File: src/rtl/lsu_mem_ctrl.sv
// Load/store controller in front of a word-addressed data memory without byte enables.
// Byte/halfword/word requests arrive over valid/ready. Loads return sign- or
// zero-extended data. Sub-word stores are done as read-modify-write.
// Build option: define LSU_MISALIGN_TRAP_EN to reject misaligned half/word requests.
// Without it, halfword accesses ignore addr[0] and word accesses ignore addr[1:0].
module lsu_mem_ctrl #(
  parameter int unsigned MEM_WORDS = 32,
  parameter int unsigned ADDR_W    = 5
) (
  input  logic              clk,
  input  logic              rst_n,
  input  logic              req_valid,
  output logic              req_ready,
  input  logic              req_we,
  input  logic [1:0]        req_size,
  input  logic              req_unsigned,
  input  logic [31:0]       req_addr,
  input  logic [31:0]       req_wdata,
  output logic              rsp_valid,
  input  logic              rsp_ready,
  output logic [31:0]       rsp_rdata,
  output logic              rsp_err,
  output logic              mem_re,
  output logic              mem_we,
  output logic [ADDR_W-1:0] mem_addr,
  output logic [31:0]       mem_wdata,
  input  logic [31:0]       mem_rdata
);

  typedef enum logic [1:0] {StIdle, StRd, StWr, StRsp} state_e;

  state_e            state_q, state_d;
  logic              we_q;
  logic              uns_q;
  logic [1:0]        size_q;
  logic [ADDR_W+1:0] addr_q;
  logic [31:0]       wdata_q;
  logic [31:0]       word_q;       // word read during RD, merged for sub-word stores
  logic [31:0]       rsp_rdata_q;
  logic              rsp_err_q;

  logic              accept;
  logic              misalign;
  logic              req_err;
  logic [7:0]        byte_sel;
  logic [15:0]       half_sel;
  logic [31:0]       load_data;
  logic [31:0]       wr_word;

  assign req_ready = (state_q == StIdle);
  assign accept    = req_valid & req_ready;

  // Classify the incoming request; an erroring request never touches memory.
  always_comb begin
    misalign = 1'b0;
`ifdef LSU_MISALIGN_TRAP_EN
    misalign = ((req_size == 2'b01) && req_addr[0]) ||
               ((req_size == 2'b10) && (req_addr[1:0] != 2'b00));
`endif
    req_err = (req_size == 2'b11) || ({2'b00, req_addr[31:2]} >= MEM_WORDS) || misalign;
  end

  // Next-state logic.
  always_comb begin
    state_d = state_q;
    case (state_q)
      StIdle: begin
        if (req_valid) begin
          if (req_err) begin
            state_d = StRsp;
          end else if (!req_we) begin
            state_d = StRd;
          end else if (req_size == 2'b10) begin
            state_d = StWr;
          end else begin
            state_d = StRd;
          end
        end
      end
      StRd:    state_d = we_q ? StWr : StRsp;
      StWr:    state_d = StRsp;
      StRsp:   if (rsp_ready) state_d = StIdle;
      default: state_d = StIdle;
    endcase
  end

  // Pick the addressed lane out of the memory word and extend it.
  always_comb begin
    byte_sel  = mem_rdata[{addr_q[1:0], 3'b000} +: 8];
    half_sel  = addr_q[1] ? mem_rdata[31:16] : mem_rdata[15:0];
    load_data = '0;
    case (size_q)
      2'b00:   load_data = {{24{~uns_q & byte_sel[7]}}, byte_sel};
      2'b01:   load_data = {{16{~uns_q & half_sel[15]}}, half_sel};
      2'b10:   load_data = mem_rdata;
      default: load_data = '0;
    endcase
  end

  // Merge store data into the previously read word (whole word for word stores).
  always_comb begin
    wr_word = word_q;
    case (size_q)
      2'b00: wr_word[{addr_q[1:0], 3'b000} +: 8] = wdata_q[7:0];
      2'b01: begin
        if (addr_q[1]) begin
          wr_word[31:16] = wdata_q[15:0];
        end else begin
          wr_word[15:0] = wdata_q[15:0];
        end
      end
      2'b10:   wr_word = wdata_q;
      default: wr_word = word_q;
    endcase
  end

  // State and request/response registers.
  always_ff @(posedge clk or negedge rst_n) begin
    if (!rst_n) begin
      state_q     <= StIdle;
      we_q        <= 1'b0;
      uns_q       <= 1'b0;
      size_q      <= 2'b00;
      addr_q      <= '0;
      wdata_q     <= '0;
      word_q      <= '0;
      rsp_rdata_q <= '0;
      rsp_err_q   <= 1'b0;
    end else begin
      state_q <= state_d;
      if (accept) begin
        we_q        <= req_we;
        uns_q       <= req_unsigned;
        size_q      <= req_size;
        addr_q      <= req_addr[ADDR_W+1:0];
        wdata_q     <= req_wdata;
        rsp_err_q   <= req_err;
        rsp_rdata_q <= '0;
      end
      if (state_q == StRd) begin
        word_q <= mem_rdata;
        if (!we_q) begin
          rsp_rdata_q <= load_data;
        end
      end
    end
  end

  assign mem_re    = (state_q == StRd);
  assign mem_we    = (state_q == StWr);
  assign mem_addr  = (mem_re | mem_we) ? addr_q[ADDR_W+1:2] : '0;
  assign mem_wdata = mem_we ? wr_word : '0;
  assign rsp_valid = (state_q == StRsp);
  assign rsp_rdata = rsp_valid ? rsp_rdata_q : '0;
  assign rsp_err   = rsp_valid & rsp_err_q;

endmodule

File: config.mk
export PLATFORM = ihp-sg13g2
export DESIGN_NAME = lsu_mem_ctrl
export DESIGN_NICKNAME = d
export VERILOG_FILES = /design/src/rtl/lsu_mem_ctrl.sv
export SDC_FILE = /design/constraint.sdc
export NUM_CORES = 1
export LEC_CHECK = 0
export BUFFER_PORTS_ARGS = -buffer_cell sg13g2_buf_2
export CAP_MARGIN = 40
export CORE_AREA = 18 18 235 238
export CTS_BUF_LIST = sg13g2_buf_4
export CTS_CLUSTER_SIZE = 6
export DETAILED_ROUTE_END_ITERATION = 10
export DIE_AREA = 0 0 253 256
export MAX_ROUTING_LAYER = Metal4
export PLACE_DENSITY = 0.52
export SLEW_MARGIN = 40
export SYNTH_ARGS = -nofsm -noshare
export SYNTH_HDL_FRONTEND = slang
export SYNTH_SLANG_ARGS = --single-unit
File: constraint.sdc
create_clock -name clk -period 1.2 [get_ports clk]
set_input_delay 0.12 -clock clk [delete_from_list [all_inputs] [get_ports clk]]
set_output_delay 0.12 -clock clk [all_outputs]
set_load 0.05 [all_outputs]
======== Yosys cells after proc, flatten, opt, wreduce, memory -nomap -nowiden ========
Cells that the tools add are included.
storage, ports and cells
  memory bits (read-only) ................. 0
  logic and storage cells ................. 52
  output and inout bits ................... 74
  memory bits (writable) .................. 0
  bits in latches ......................... 0
  input port bits ......................... 104
  memories kept ........................... 0
  flip-flop bits (word level) ............. 110
operators by class
  $lt $le $gt $ge ......................... 1
  eq/ne operators ......................... 9
  reduce and logical (&&, ||, !) cells .... 4
  divide/modulo/power cells ............... 0
  add/subtract/negate cells ............... 1
  mux-type cells .......................... 19
  bitwise gates (word level) .............. 6
  shifts and indexed selects .............. 3
  multiply operators ...................... 0
operator list
  cell                    number
  $pmux 32 s3             2
  $mux 32                 5
  $mux 16                 3
  $bwmux 32               1
  $shift 8x7->32 const A  1
  $shiftx 32x6->8         1
  $shiftx 8x7->32         1
  $ge 30x6->1 const B     1
  $eq 2x2->1 const B      5
  $mux 2                  5
  $pmux 2 s4              1
  $neg 5->7               1
  $mux 5                  1
  $and 1x1->1             4
  $eq 2x1->1 const B      2
  $logic_not 2->1         2
  $ne 2x1->1 const B      1
  $ne 2x2->1 const B      1
  $reduce_and 2->1        1
  $logic_or 1x1->1        1
  $mux 1                  1
  $not 1->1               1
  $or 1x1->1              1

======== Depth between registers and ports, before layout ========
Gate-level depths: netlist of the first run.
  depth in word-level cells ............... 6
  gate-level depth with buffers ........... 9
  mapped depth without buffers ............ 5

======== Least setup slack after synthesis of the first run ========
Ideal clock, no wire load.
  kind .................................... flip-flop to output port
  from .................................... register size_q[0]
  to ...................................... output mem_wdata[10]
  data required time ...................... 1.080 ns
  arrival ................................. 1.254 ns
  path buffers ............................ 3
  path slack .............................. -0.174 ns
  stages on the path, launching flop included .. 7
  cells stage by stage .................... dfrbpq_1 > buf_2 > nor2b_1 > buf_2 > a21o_1 > buf_1 > a221oi_1
on the way
  word-level cells in the longest chain between the ends .. 3
  elaborated cells between the ends (all ways) .. 5
  classes of those cells .................. eq/ne (2); mux (2); reduce/logical (1)
RTL lines
  what                                      line  text
  start: declaration                        35    logic [1:0] size_q;
  start signal: assignment                  134   size_q <= req_size;
  $eq 2x2->1, or another cell as far along  103   case (size_q)
  $pmux 32 s3 (*)                           103
  $mux 32 (*)                               152   assign mem_wdata = mem_we ? wr_word : '0;
  end: declaration                          26    output logic [31:0] mem_wdata,
Mark *: on every way between the ends. The rest lies on a longest branch, timed or not.

======== Final worst setup path of the first run ========
  from .................................... register size_q[0]
  to ...................................... output mem_wdata[13]
Same word-level chain as after synthesis.

==> results.yml, run 1 <==
timing:
  final_max_slew_viol_count: 0
  hold_viol_final: 0
  drv_fanout: 1
  slew_headroom_pct: 88.9
  tightestPinTransition_ps: 279
  fin_crit_sh_pct: 121
  skew_ps: 11.4
  rsz0062_at_grt: "true"
  tns_ps: -8040
  setup_slack_ps: -257
  max_freq_ghz: 0.686
  setup_viol: 75
  fin_crit_ps: 1460
detailed_routing:
  detail-route-antenna-nets: 0
  drc_errors: 0
  routed_via_density: 6.00
  drtIter0Drc: 279
  wl_mm: 34.0
  vias: 5574
  avgRoutedWirePerCell_um: 36.6
  drt_pass1_iterations: 4
power:
  switching_share_pct: 34.3
  finalPower_w: 0.0201
  p_comb_share_pct: 52.0
  power_frac_seq_pct: 40.9
  netSwitchingPower_w: 0.00689
  vdd_drop_max_v: 0.0233
  p_leak_nw: 2060
  powerDensity_mw_per_mm2: 1270
  p_clk_share_pct: 7.1
  p_int_w: 0.0132
critical_path:
  r2r_cells: 11
  reg2reg_setup_slack_ps: -190
  required_ps: 1080
  worst_setup_path_start_kind: "flip-flop"
  path_max_fanout: 8
  critPathKind: "reg2out"
  endpoint_kind: "output port"
  timing.rr.start: "size_q[0]"
  arrival_ps: 1340
  reg2reg_to: "rsp_rdata_q[5]"
clocking:
  numCtsBuffers: 17
  clockBufferDepth: 2
  cts.sinks: 110
  clk_pin_slew_ps: 50
  cts_tree: "built"
  cts-htree-levels: 4
  clk_latency_ps: 310
  root_buffer: "buf_4"
synth:
  synthesis.area_sq_mm: 0.0107
  ys_seq_area_share_pct: 50.5
  synth_cell_types: 32
  yosys-top-cells-count: "dfrbpq_1 (110), mux2_1 (85), nand2_1 (58)"
  synth_top_area_share_pct: 50.5
  avgSynthCellArea_sq_um: 18.3
  synth_nets: 686
  yosys-top-cells-area: "dfrbpq_1 (51%), mux2_1 (14%), a22oi_1 (4.4%)"
  ys.flop_type: "dfrbpq_1"
  syn_inst: 582
  synth_most_common_cell: "dfrbpq_1"
  synth-seq-cells: 110
  yosys_warnings: 1
  synth_area_leader_cell: "dfrbpq_1"
min_path:
  hold_path_class: "in2reg"
  min_from: "mem_rdata[13]"
  hold_depth: 2
  holdPathEnd: "word_q[13]"
global_routing:
  grt_use_total_pct: 9.45
  grt_pass1_wl_mm: 48.3
  antenna_found_initial: 0
  grt_overflow: 0
  grt_max_degree: 17
  grt_pass1_vias: 6012
placement:
  dp_cells: 816
  routabilityCongestion: 0.748
  dp_hpwl_mm: 27.6
  io_buffer_count: 177
  place_ws_ps: 10.6
floorplanning:
  die_w_um: 253
  dieArea_sq_mm: 0.0648
  taps: 0
  core_area_sq_mm: 0.0466
  start_util_pct: 22.9
  die_y_um: 256
  rows: 57
  io_pins: 178
layout:
  final_layout_size_suffix_gt1_share_pct: 35.7
  num_antenna_cells: 0
  fin_cells: 929
  area_growth_pct: 48.3
  layout.nets: 1020
  finish.utilization_pct: 33.9
run_status:
  violations: "max-fanout violations, negative setup slack"
  outcome: "finished, violations left"
run:
  maxCapViolations: 0
[registers in the layout, indices dropped and copies added, names as in the netlist]
signal,flops
size_q,2
uns_q,1
rsp_rdata_q,32
word_q,32
addr_q,7
wdata_q,32
we_q,1
rsp_err_q,1
state_q,2
[timing repair]
item	in CTS	in global routing
hold buffers	44	11
gates resized for setup	195	38
setup buffers	23	7
setup endpoints to repair	80	137
cloned	0	0
pin swaps	43	16
endpoints found under the hold margin	44	11
[how the worst max path moves through the flow]
stage | slack, ps | start | endpoint
floorplan | -70 | size_q[0] | mem_wdata[10]
global placement | 20 | size_q[1] | mem_wdata[31]
detailed placement | 10 | size_q[1] | mem_wdata[26]
CTS | -260 | size_q[0] | mem_wdata[0]
global route | -390 | size_q[0] | mem_wdata[10]
finish | -260 | size_q[0] | mem_wdata[13]
[logic make-up after synthesis]
kind of cell	synth area share, %
flops	50.5
simple gates	15.7
compound gates	13.3
mux	14.8
buf+inv	5.68
[worst max-delay path, stage by stage (launching register included)]
cell	delay, ps
dfrbpq_2	240
buf_2	100
nor2_2	40
buf_8	80
nand3b_1	50
o21ai_1	60
a221oi_1	230
buf_2	220
[power groups by stage]
| stage | Combinational (W) | Clock, W | Sequential [W] |
|---|---|---|---|
| global placement | 0.00784 | 0 | 0.00826 |
| global route | 0.0111 | 0.00160 | 0.00837 |
| finish | 0.0104 | 0.00143 | 0.00820 |
| CTS | 0.0100 | 0.00145 | 0.00822 |
| floorplan | 0.00565 | 0 | 0.00785 |
| detailed placement | 0.00786 | 0 | 0.00825 |
[final cells by class]
class	instances	area, sq um
fill	3016	30800
inverter	16	102
timing repair buffer	365	5120
clock buffer	17	247
clock inverter	15	81.6
sequential	110	5400
multi-input combinational	406	4880
[metrics by stage]
| stage | instance area [sq um] | hold WS, ps |
|---|---|---|
| final | 15800 | 32.2 |
| after global routing | 15800 | 0.708 |
| after CTS | 15400 | 0.547 |
| after detailed placement | 12800 | 290 |
| after global placement | 12800 | 286 |
| after floorplan | 10800 | 217 |
[placed cells by master, fill, tap and decap left out, types with 3 or more instances in the layout]
master | synthesis | final
buf_8 | 3 | 88
nand2_1 | 58 | 48
buf_2 | 23 | 141
nor2b_1 | 5 | 3
nand2_2 | 0 | 10
buf_4 | 3 | 34
o21ai_1 | 39 | 39
nor2_2 | 3 | 6
a22oi_1 | 43 | 43
a221oi_1 | 17 | 17
nor4_1 | 6 | 5
a21oi_1 | 28 | 7
nand3b_1 | 11 | 11
a21oi_2 | 3 | 24
nand3_1 | 16 | 16
nor3_1 | 5 | 5
dfrbpq_1 | 110 | 104
inv_1 | 15 | 27
mux2_1 | 85 | 85
dfrbpq_2 | 0 | 6
nand4_1 | 8 | 8
and2_2 | 0 | 7
nor2_1 | 12 | 9
and3_1 | 6 | 6
and2_1 | 48 | 41
dlygate4sd3_1 | 0 | 55
buf_1 | 20 | 60
buf_16 | 1 | 4
[routing by layer]
metal / share of wire (%) / track usage [%] / vias to the layer above / routed length, um
Metal1: - / - / 2862 / -
Metal2: 52 / 16.2 / 2623 / 17800
Metal3: 46 / 11.5 / 89 / 15800
Metal4: 1.2 / 0.0608 / 0 / 405
Metal5: 0 / - / - / 0
Power figures use the tool's default switching activity.
==> inputs of run 2 (changes only) <==
- CTS_BUF_LIST: sg13g2_buf_4 -> sg13g2_buf_8
- PLACE_DENSITY: 0.52 -> 0.39
==> run 2 against run 1 <==
Against the previous run:
- the run still ends with max-fanout violations, negative setup slack unresolved
- non-clock buffer count down 35
- core utilization shrank 0.60 points
- fmax is 3.2% higher
- design area down 1.8%
- routed wire length increased by 0.64%
- setup slack gained 45 ps
- cell count down 3.8%
- count of clock-buffer cells in the layout stayed put
- sequential share of layout area is 0.62 points higher
- via count is 2.0% lower
- clock skew rose by 5.4 ps
- clock power grew 43%
- highest routed layer unchanged
==> results.yml, run 2 (synthesized netlist as in run 1, its figures left out) <==
layout:
  layout_common_cells: "buf_2 (134), buf_8 (110), dfrbpq_1 (104)"
  final_layout_size_suffix_gt1_share_pct: 39.5
  reg_top3: "rsp_rdata_q x32, wdata_q x32, word_q x32"
  num_antenna_cells: 0
  area_growth_pct: 45.7
  final_area_sq_mm: 0.0155
  fin_cells: 894
  layout_commonest_cell: "buf_2"
  n_fill_cell: 3075
  layout.nets: 985
detailed_routing:
  routed_via_density: 6.11
  drc_errors: 0
  wl_mm: 34.2
  topRoutingLayerUsed: "Metal4"
  avgRoutedWirePerCell_um: 38.3
  vias: 5460
  detail-route-antenna-nets: 0
  dr_wl_metal4_um: 570
  drtIter0Drc: 230
  drt_pass1_iterations: 4
  wl_metal2_mm: 17.1
  dr_wl_metal3_mm: 16.6
run:
  maxCapViolations: 0
placement:
  routabilityCongestion: 0.762
  postPlaceCellArea_sq_mm: 0.0129
  place_ws_ps: -68.5
  dp_cells: 814
  dp_hpwl_mm: 28.7
  io_buffer_count: 177
timing:
  tns_ps: -4420
  final_max_slew_viol_count: 0
  slew_headroom_pct: 89.0
  setup_slack_ps: -213
  fin_hold_ws_ps: 65.8
  rsz0062_at_grt: "true"
  setup_viol: 32
  fin_crit_ps: 1410
  skew_ps: 16.9
  hold_viol_final: 0
  max_freq_ghz: 0.708
  fin_crit_sh_pct: 118
  tightestPinTransition_ps: 275
  drv_fanout: 1
power:
  powerDensity_mw_per_mm2: 1350
  p_leak_nw: 2070
  vdd_drop_max_v: 0.0215
floorplanning:
  rows: 57
  core_area_sq_mm: 0.0466
  taps: 0
  start_util_pct: 22.9
  die_w_um: 253
  die_y_um: 256
  dieArea_sq_mm: 0.0648
  io_pins: 178
critical_path:
  worst_setup_path_start_kind: "flip-flop"
  required_ps: 1080
  timing.rr.start: "addr_q[1]"
  critPathKind: "reg2out"
  critPathSlowestCell: "dfrbpq_2"
  critPathTopFamily: "buffers and inverters"
  endpoint_kind: "output port"
  crit_chain: "buf_8 -> buf_1 -> a21oi_2 -> buf_2 -> buf_8 -> o21ai_1 -> a221oi_1 -> buf_4"
  path_max_fanout: 8
  critPathBufInv: 5
  arrival_ps: 1290
  cp_common_cell: "buf_8"
  slowest_delay_ps: 190
  reg2reg_setup_slack_ps: 10
  critPathLaunch: "addr_q[1]"
min_path:
  min_from: "req_wdata[13]"
  hold_path_class: "in2reg"
clocking:
  cts-htree-levels: 4
  root_buffer: "buf_8"
  clockBufferDepth: 2
  numCtsBuffers: 17
  cts.sinks: 110
  clk_latency_ps: 250
  cts_tree: "built"
  clk_pin_slew_ps: 40
global_routing:
  grt_overflow: 0
  grt_pass1_vias: 6039
  grt_use_total_pct: 9.68
  grt_max_degree: 17
  antenna_found_initial: 0
  grt_pass1_wl_mm: 49.4
run_status:
  outcome: "finished, violations left"
  violations: "max-fanout violations, negative setup slack"
-- run 2: changes by cell type in the layout (fill, tap and decap cells not counted), sizes merged --
| cell | previous run | this run |
|---|---|---|
| buf | 327 | 335 |
| dlygate4sd3 | 55 | 12 |
-- run 2: repair_timing --
item,4_1_cts,5_1_grt
endpoints found under the setup margin,77,121
gates resized for setup,155,110
setup buffers,28,20
pin swaps,29,46
hold endpoints to repair,0,12
cloned,0,0
hold buffers,0,12
-- run 2: layout make-up --
cell class	count	area [sq um]	area share, %
multi-input cells	406	4940	31.8
repair buffers	330	4610	29.7
clock buffers	17	401	2.58
clock inverters	15	81.6	0.525
flip-flops and latches	110	5400	34.7
inverters	16	105	0.677
-- run 2: final timing paths --
| path | to | cells past startpoint |
|---|---|---|
| worst max-delay path | mem_wdata[13] | 8 |
| worst min-delay path | wdata_q[13] | 2 |
| worst max register to register | rsp_rdata_q[4] | 8 |
| worst min register to register | rsp_err_q | 2 |
| max in group asynchronous | wdata_q[27] | 3 |
| min in group asynchronous | word_q[0] | 1 |
-- run 2: stage by stage --
step | power (W) | util [%]
floorplan | 0.0135 | -
global placement | 0.0163 | 27.7
detailed placement | 0.0163 | 27.7
CTS | 0.0199 | 31.1
global route | 0.0220 | 33.3
finish | 0.0210 | 33.3
-- run 2: worst reg2reg max path, delay by kind of cell, from the launching register on --
kind	cells	stage delay [ps]
DFF	1	190
buffers and inverters	4	310
and+or+nand+nor	2	200
AOI/OAI and AO/OA	1	180
muxes	1	170
-- run 2: per-layer routing --
metal	up-vias	global-route usage, %
Metal5	-	-
Metal4	0	0.00675
Metal3	80	12.2
Metal2	2579	16.1
Metal1	2801	-
-- run 2: power breakdown --
| part | switching, W | internal [W] |
|---|---|---|
| Sequential | 0.000935 | 0.00739 |
| Combinational | 0.00520 | 0.00539 |
| Clock | 0.000965 | 0.00107 |
==> inputs of run 3 (changes only) <==
- CELL_PAD_IN_SITES_DETAIL_PLACEMENT: not set -> 1
- CELL_PAD_IN_SITES_GLOBAL_PLACEMENT: not set -> 1
- CORE_AREA: 18 18 235 238 -> 17 17 234 237
- DIE_AREA: 0 0 253 256 -> 0 0 251 254
- PLACE_DENSITY: 0.39 -> 0.47
==> run 3 against run 2 <==
Against the previous run:
- the run still ends with max-fanout violations, negative setup slack unresolved
- critical path depth fell by 2
- design area fell by 0.62%
- sequential cell count did not move
- total power rose by 1.7%
- non-clock buffer count rose by 1
- highest routed layer unchanged
==> results.yml, run 3 (synthesized netlist as in run 1, its figures left out) <==
run_status:
  outcome: "finished, violations left"
  violations: "max-fanout violations, negative setup slack"
critical_path:
  crit_chain: "buf_2 -> nor2b_2 -> a21o_2 -> buf_8 -> a221oi_1 -> buf_4"
  worst_setup_path_start_kind: "flip-flop"
  arrival_ps: 1310
  critPathSlowestCell: "dfrbpq_2"
  slowest_delay_ps: 240
  path_max_fanout: 6
  r2r_cells: 10
  timing.rr.start: "size_q[0]"
  critPathLaunch: "size_q[0]"
  endpoint_kind: "output port"
  reg2reg_to: "rsp_rdata_q[18]"
  required_ps: 1080
  critPathKind: "reg2out"
  reg2reg_setup_slack_ps: -50
layout:
  reg_top3: "rsp_rdata_q x32, wdata_q x32, word_q x32"
  layout.nets: 986
  final_layout_size_suffix_gt1_share_pct: 40.4
  num_antenna_cells: 0
  n_fill_cell: 3270
  fin_cells: 895
  final_area_sq_mm: 0.0154
  layout_common_cells: "buf_2 (147), buf_8 (108), dfrbpq_1 (104)"
  area_growth_pct: 44.8
  layout_commonest_cell: "buf_2"
power:
  netSwitchingPower_w: 0.00728
  vdd_drop_max_v: 0.0283
  switching_share_pct: 34.2
  p_int_w: 0.0140
  p_clk_share_pct: 9.8
  p_leak_nw: 2020
  p_comb_share_pct: 51.2
  powerDensity_mw_per_mm2: 1380
  power_frac_seq_pct: 39.0
detailed_routing:
  drtIter0Drc: 221
  detail-route-antenna-nets: 0
  drc_errors: 0
  avgRoutedWirePerCell_um: 40.0
  vias: 5528
  wl_mm: 35.8
  routed_via_density: 6.18
  drt_pass1_iterations: 4
global_routing:
  grt_pass1_vias: 6276
  grt_use_total_pct: 10.1
  grt_overflow: 0
  grt_pass1_wl_mm: 51.5
  antenna_found_initial: 0
  grt_max_degree: 17
min_path:
  hold_path_class: "in2reg"
  min_from: "req_wdata[29]"
  holdPathEnd: "wdata_q[29]"
  hold_depth: 2
timing:
  setup_slack_ps: -231
  fin_crit_ps: 1430
  slew_headroom_pct: 89.6
  setup_viol: 56
  skew_ps: 7.79
  rsz0062_at_grt: "true"
  drv_fanout: 1
  tightestPinTransition_ps: 260
  fin_crit_sh_pct: 119
  hold_viol_final: 0
  final_max_slew_viol_count: 0
  max_freq_ghz: 0.699
floorplanning:
  start_util_pct: 22.9
  core_area_sq_mm: 0.0466
  dieArea_sq_mm: 0.0638
  die_w_um: 251
  rows: 57
  die_y_um: 254
  taps: 0
  io_pins: 178
run:
  maxCapViolations: 0
clocking:
  cts.sinks: 110
  clk_pin_slew_ps: 40
  clk_latency_ps: 240
  clockBufferDepth: 2
  cts_tree: "built"
  numCtsBuffers: 17
  root_buffer: "buf_8"
  cts-htree-levels: 4
placement:
  routabilityCongestion: 0.748
  postPlaceCellArea_sq_mm: 0.0129
  dp_hpwl_mm: 29.5
  io_buffer_count: 177
  dp_cells: 820
run 3: power by group through the flow:
stage | sequential (W) | combinational [W] | clock, W
finish | 0.00830 | 0.0109 | 0.00209
global route | 0.00850 | 0.0116 | 0.00227
CTS | 0.00834 | 0.00963 | 0.00215
detailed placement | 0.00834 | 0.00806 | 0
global placement | 0.00832 | 0.00794 | 0
floorplan | 0.00785 | 0.00565 | 0
run 3: repair_timing:
action,in CTS,in global routing
setup endpoints to repair,91,109
cloned,0,0
resized for setup,162,99
hold buffers,0,0
setup buffers,26,21
hold endpoints to repair,0,0
pin swaps,22,50
run 3: worst max path at each step:
stage                                end  slack (ps)  cells past startpoint
after global placement    rsp_rdata_q[5]         -40                      7
after global routing        mem_wdata[9]        -310                      6
after floorplan            mem_wdata[10]         -70                      6
after detailed placement   mem_wdata[31]         -50                      6
final                      mem_wdata[11]        -230                      6
after CTS                   mem_wdata[8]        -220                      6
run 3: per-layer routing:
layer | wire [um] | global-route usage, %
Metal5 | 0 | -
Metal4 | 195 | 0
Metal3 | 16800 | 12.7
Metal2 | 18700 | 17.0
run 3: layout make-up:
class                   count  area, sq um  area share (%)
clock buffers              17          401            2.60
clock inverters            15         81.6           0.529
inverters                  16          102           0.658
multi-input cells         406         4920            31.8
flip-flops and latches    110         5400            35.0
repair buffers            331         4540            29.4
run 3: worst max-delay path: cells and delay by family (launching register included):
kind / cells / cell delay [ps]
AOI/OAI and AO/OA: 2 / 380
buffers and inverters: 3 / 390
DFF: 1 / 240
and+or+nand+nor: 1 / 50
run 3: per-stage QoR:
step                      TNS [ps]  util (%)  worst slack (ps)  power (W)  hold slack (ps)
after floorplan               -599         -             -74.8     0.0135              217
after global placement        -133      27.7             -37.3     0.0163              291
after detailed placement      -384      27.7             -54.6     0.0164              279
after CTS                    -5990      31.4              -225     0.0201             38.8
after global routing        -12470      33.1              -306     0.0224             32.5
final                        -5930      33.1              -231     0.0213             67.4
